<file path="src/rtl/uart_ctrl.sv">
// rtl/uart_ctrl.sv - UART register-port sequencer: divider init, status polling, RX buffer, round-robin TX
module uart_ctrl #(
    parameter logic [15:0] CLK_DIV   = 16'd103,
    parameter logic [31:0] BASE_ADDR = 32'h0000_0000
) (
    input  logic        clk,
    input  logic        reset_n,
    output logic        bus_sel_out,
    output logic        bus_read_out,
    output logic [3:0]  bus_write_mask_out,
    output logic [31:0] bus_address_out,
    output logic [31:0] bus_write_value_out,
    input  logic [31:0] bus_read_value_in,
    input  logic        tx0_valid_in,
    input  logic [7:0]  tx0_data_in,
    output logic        tx0_ready_out,
    input  logic        tx1_valid_in,
    input  logic [7:0]  tx1_data_in,
    output logic        tx1_ready_out,
    output logic        rx_valid_out,
    output logic [7:0]  rx_data_out,
    input  logic        rx_ready_in,
    output logic        init_done_out
);

    localparam logic [1:0] S_INIT     = 2'd0;
    localparam logic [1:0] S_POLL     = 2'd1;
    localparam logic [1:0] S_RX_READ  = 2'd2;
    localparam logic [1:0] S_TX_WRITE = 2'd3;

    logic [1:0] r_state;
    logic       r_grant;
    logic       r_last_grant;
    logic [7:0] r_tx_data;
    logic       r_rx_full;
    logic [7:0] r_rx_data;
    logic       r_init_done;

    logic w_rx_ok;
    logic w_tx_ok;
    logic w_pick;
    logic w_unused;

    assign w_rx_ok  = bus_read_value_in[1] && !r_rx_full;
    assign w_tx_ok  = bus_read_value_in[0] && (tx0_valid_in || tx1_valid_in);
    // On a tie the requester that did not win last time gets the slot.
    assign w_pick   = (tx0_valid_in && tx1_valid_in) ? ~r_last_grant : tx1_valid_in;
    assign w_unused = ^bus_read_value_in[31:8];

    always_ff @(posedge clk or negedge reset_n) begin
        if (!reset_n) begin
            r_state      <= S_INIT;
            r_grant      <= 1'b0;
            r_last_grant <= 1'b1;
            r_tx_data    <= 8'd0;
            r_rx_full    <= 1'b0;
            r_rx_data    <= 8'd0;
            r_init_done  <= 1'b0;
        end else begin
            if (r_rx_full && rx_ready_in)
                r_rx_full <= 1'b0;
            case (r_state)
                S_INIT: begin
                    r_state     <= S_POLL;
                    r_init_done <= 1'b1;
                end
                S_POLL: begin
                    if (w_rx_ok) begin
                        r_state <= S_RX_READ;
                    end else if (w_tx_ok) begin
                        r_state   <= S_TX_WRITE;
                        r_grant   <= w_pick;
                        // Requesters hold data until ready, so capturing here equals the write-cycle value.
                        r_tx_data <= w_pick ? tx1_data_in : tx0_data_in;
                    end
                end
                S_RX_READ: begin
                    r_rx_data <= bus_read_value_in[7:0];
                    r_rx_full <= 1'b1;
                    r_state   <= S_POLL;
                end
                default: begin
                    r_last_grant <= r_grant;
                    r_state      <= S_POLL;
                end
            endcase
        end
    end

    // Bus outputs decode from the state; gating with reset_n keeps them 0 while reset is held.
    always_comb begin
        bus_sel_out         = 1'b0;
        bus_read_out        = 1'b0;
        bus_write_mask_out  = 4'b0000;
        bus_address_out     = 32'd0;
        bus_write_value_out = 32'd0;
        tx0_ready_out       = 1'b0;
        tx1_ready_out       = 1'b0;
        if (reset_n) begin
            case (r_state)
                S_INIT: begin
                    bus_sel_out         = 1'b1;
                    bus_address_out     = BASE_ADDR;
                    bus_write_mask_out  = 4'b0011;
                    bus_write_value_out = {16'd0, CLK_DIV};
                end
                S_POLL: begin
                    bus_sel_out     = 1'b1;
                    bus_address_out = BASE_ADDR + 32'd4;
                end
                S_RX_READ: begin
                    bus_sel_out     = 1'b1;
                    bus_read_out    = 1'b1;
                    bus_address_out = BASE_ADDR + 32'd8;
                end
                default: begin
                    bus_sel_out         = 1'b1;
                    bus_write_mask_out  = 4'b0001;
                    bus_address_out     = BASE_ADDR + 32'd8;
                    bus_write_value_out = {24'd0, r_tx_data};
                    tx0_ready_out       = !r_grant;
                    tx1_ready_out       = r_grant;
                end
            endcase
        end
    end

    assign rx_valid_out  = r_rx_full;
    assign rx_data_out   = r_rx_data;
    assign init_done_out = r_init_done;

endmodule
</file>
<file path="config.mk">
export PLATFORM = asap7
export DESIGN_NAME = uart_ctrl
export DESIGN_NICKNAME = d
export VERILOG_FILES = /design/src/rtl/uart_ctrl.sv
export SDC_FILE = /design/constraint.sdc
export NUM_CORES = 1
export LEC_CHECK = 0
export BUFFER_PORTS_ARGS = -buffer_cell BUFx2_ASAP7_75t_R
export CAP_MARGIN = 20
export CORE_ASPECT_RATIO = 1.2
export CORE_MARGIN = 3
export CORE_UTILIZATION = 33
export CORNER = BC
export CTS_CLUSTER_SIZE = 30
export DETAILED_ROUTE_END_ITERATION = 12
export PLACE_DENSITY = 0.64
export SLEW_MARGIN = 20
export SYNTH_ARGS = -nofsm -noshare
export SYNTH_HDL_FRONTEND = slang
export SYNTH_SLANG_ARGS = --single-unit
export TNS_END_PERCENT = 100
</file>
<file path="constraint.sdc">
# times in ps, capacitances in fF
create_clock -name clk -period 190 [get_ports clk]
set_input_delay 9.5 -clock clk [delete_from_list [all_inputs] [get_ports clk]]
set_output_delay 9.5 -clock clk [all_outputs]
set_load 0.5 [all_outputs]
</file>
==> results.cfg <==
[drt]
avgViaCountPerCell = 4.71
routedWlPerCell_um = 2.01
wl_m3_um = 271
via_count = 1672
wirelength_um = 714
dr_wl_m4_um = 177
ant_nets = 0
wirelength_m2_um = 174
drt_iter0_markers = 14
drt_pre_antenna_iters = 3
post-route-drc-count = 0

[cts]
clkSinkCount = 22
clk_latency_ps = 36
clkTransAtPathRegs_ps = 28
cts_max_level = 1
root_buffer = BUFx2
cts_tree = built
cts_buffers = 3
clockBufferDepth = 2

[setup_path]
end_kind = primary output
worstPathMaxFanout = 10
worstSetupPathType = reg -> out
ff2ff_path_depth = 6
crit_path_start_kind = flip-flop
required_ps = 181
critical_path_arrival_ps = 171

[sta]
max_slew.worst_pin.slew_ps = 70.9
max_freq_mhz = 5530
slew_viol_final = 0
period_share_pct = 95.2
final.setup.tns_ps = 0
final.setup_skew_ps = 3.14
setup_violations = 0
rsz0062_at_grt = false
hold_ws_ps = 0.327
period_needed_ps = 181
slew_headroom_pct = 77.8
final_hold_viol_count = 0

[cells_and_area]
nFillCells = 367
area_delta_synth_final_pct = 32.1
fin_area_um2 = 29.6
drive_above_1_share_pct = 39.2
multi_input_area_um2 = 7.99
n_antenna_cell = 0
layout.area.seq_um2 = 8.34
num-nets-final = 345

[floorplan]
die_height_um = 15.0
die_x_um = 13.5
core_um2 = 64.4
num_io_pins = 135
die_area_um2 = 203
rows = 32
initial_core_util_pct = 34.8

[yosys]
synth_cell_types = 20
synthAdderAreaFrac_pct = 0
ys_seq_area_share_pct = 37.2
yosysWarnings = 1
ys_seq_elements = 22
synthTopCellsByArea = DFFASRHQNx1, BUFx2, AOI211x1
synthFlopType = DFFASRHQNx1
synth_comb_area_leader = buffers and inverters
yosys.area.top_type = DFFASRHQNx1
postSynthCellCount = 186
synth_area_um2 = 22.4
async_flop_share_pct = 100
post_synth.cell_area_avg_um2 = 0.121
synthSimpleGateAreaFrac_pct = 12.4
synth_compound_area_share_pct = 23.0
synthXorXnorAreaFrac_pct = 0
yosys.area.top_type_share_pct = 37.2

[placed_design]
io_buffers = 54
placed_cell_area_um2 = 27.0
gp_congestion = 0.510
place_hpwl_um = 617

[global_routing]
grt_pass1_wl_um = 998
grt_pass1_vias = 1724
grt.total_usage_pct = 4.09
grt_max_degree = 19
grt_overflow_total = 0

[worst_hold_path]
hold_path_depth = 4
hp-class = in -> reg

[run]
max_cap_violations = 0

[status]
status = completed

[power]
p_leak_uw = 0.0127
powerDensity_mw_per_mm2 = 29600
vdd_drop_max_v = 0.00496
finalPower_uw = 878
==> logic make-up after synthesis <==
family          after synthesis
flops                        22
buf+inv                      87
simple gates                 31
other cells                   2
compound gates               44
==> worst max-delay path: stages, from the launching register on <==
cell,delay (ps)
DFFASRHQNx1,46
INVx1,18
BUFx3,23
AND2x2,17
AND3x1,17
BUFx2,13
==> cells in the mapped netlist (all sizes together), types with 2 or more instances <==
library cell / n
NOR2: 5
NAND2: 2
INV: 21
AOI211: 8
BUF: 66
AND2: 7
OAI21: 3
OA211: 8
DFFASRHQN: 22
AND3: 13
AO21: 15
OR4: 2
AOI21: 9
==> metrics by stage <==
step / util [%] / cells / setup WS (ps)
2_1_floorplan: - / 262 / 32.4
3_3_place_gp: 42.0 / 321 / 29.9
3_5_place_dp: 42.0 / 321 / 28.5
4_1_cts: 45.8 / 354 / 2.95
5_1_grt: 46.0 / 355 / 0.980
6_report: 46.0 / 355 / 9.20
==> flip-flops by register name, indices dropped and copies added, names as in the netlist <==
| name | cells |
|---|---|
| r_tx_data | 8 |
| rx_data_out | 8 |
| r_state | 2 |
| init_done_out | 1 |
| r_grant | 1 |
| r_last_grant | 1 |
| rx_valid_out | 1 |
==> power breakdown <==
part	total, uW	leakage (uW)	switching (uW)	internal [uW]
Combinational	459	0.00992	226	233
Sequential	338	0.00259	51.6	287
Clock	80.5	0.000179	55.9	24.7
==> layout by cell type, fill, tap and decap left out, types with 8 or more instances in the layout <==
cell / n
AND3x1: 13
AO21x1: 15
AOI211x1: 8
AOI21x1: 9
BUFx2: 86
DFFASRHQNx1: 22
INVx1: 21
OA211x2: 8
TIEHIx1: 22
TIELOx1: 56
==> worst paths after layout <==
kind                         startpoint  slack [ps]              to
min reg2reg                r_tx_data[1]          40    r_tx_data[1]
min                        tx0_valid_in         0.3      r_state[1]
min in group asynchronous       reset_n           3  rx_data_out[1]
max in group asynchronous       reset_n         156    r_last_grant
max                          r_state[1]           9   tx0_ready_out
max reg2reg                  r_state[0]          19         r_grant
==> repair_timing <==
action | CTS | global route
pin swaps | 0 | 1
hold buffers | 29 | 0
gates resized for setup | 1 | 2
setup endpoints to repair | 8 | 6
hold endpoints to repair | 30 | 0
setup buffers | 0 | 1
==> per-layer routing <==
layer / global-route usage, % / vias up / share of wire [%]
M6: 0 / 0 / 0
M7: 0 / - / 0
M2: 5.63 / 808 / 24
M4: 4.98 / 52 / 25
M1: - / 678 / -
M5: 3.17 / 0 / 13
M3: 6.92 / 134 / 38
==> final cells by class <==
cell class / instances / area share (%)
clock buffer: 3 / 0.738
clock inverter: 1 / 0.246
inverter: 21 / 3.10
multi-input combinational: 75 / 27.0
sequential: 22 / 28.1
tap: 64 / 6.30
tie: 78 / 11.5
timing repair buffer: 91 / 23.0
No activity file was read; power rests on OpenSTA's default activity.
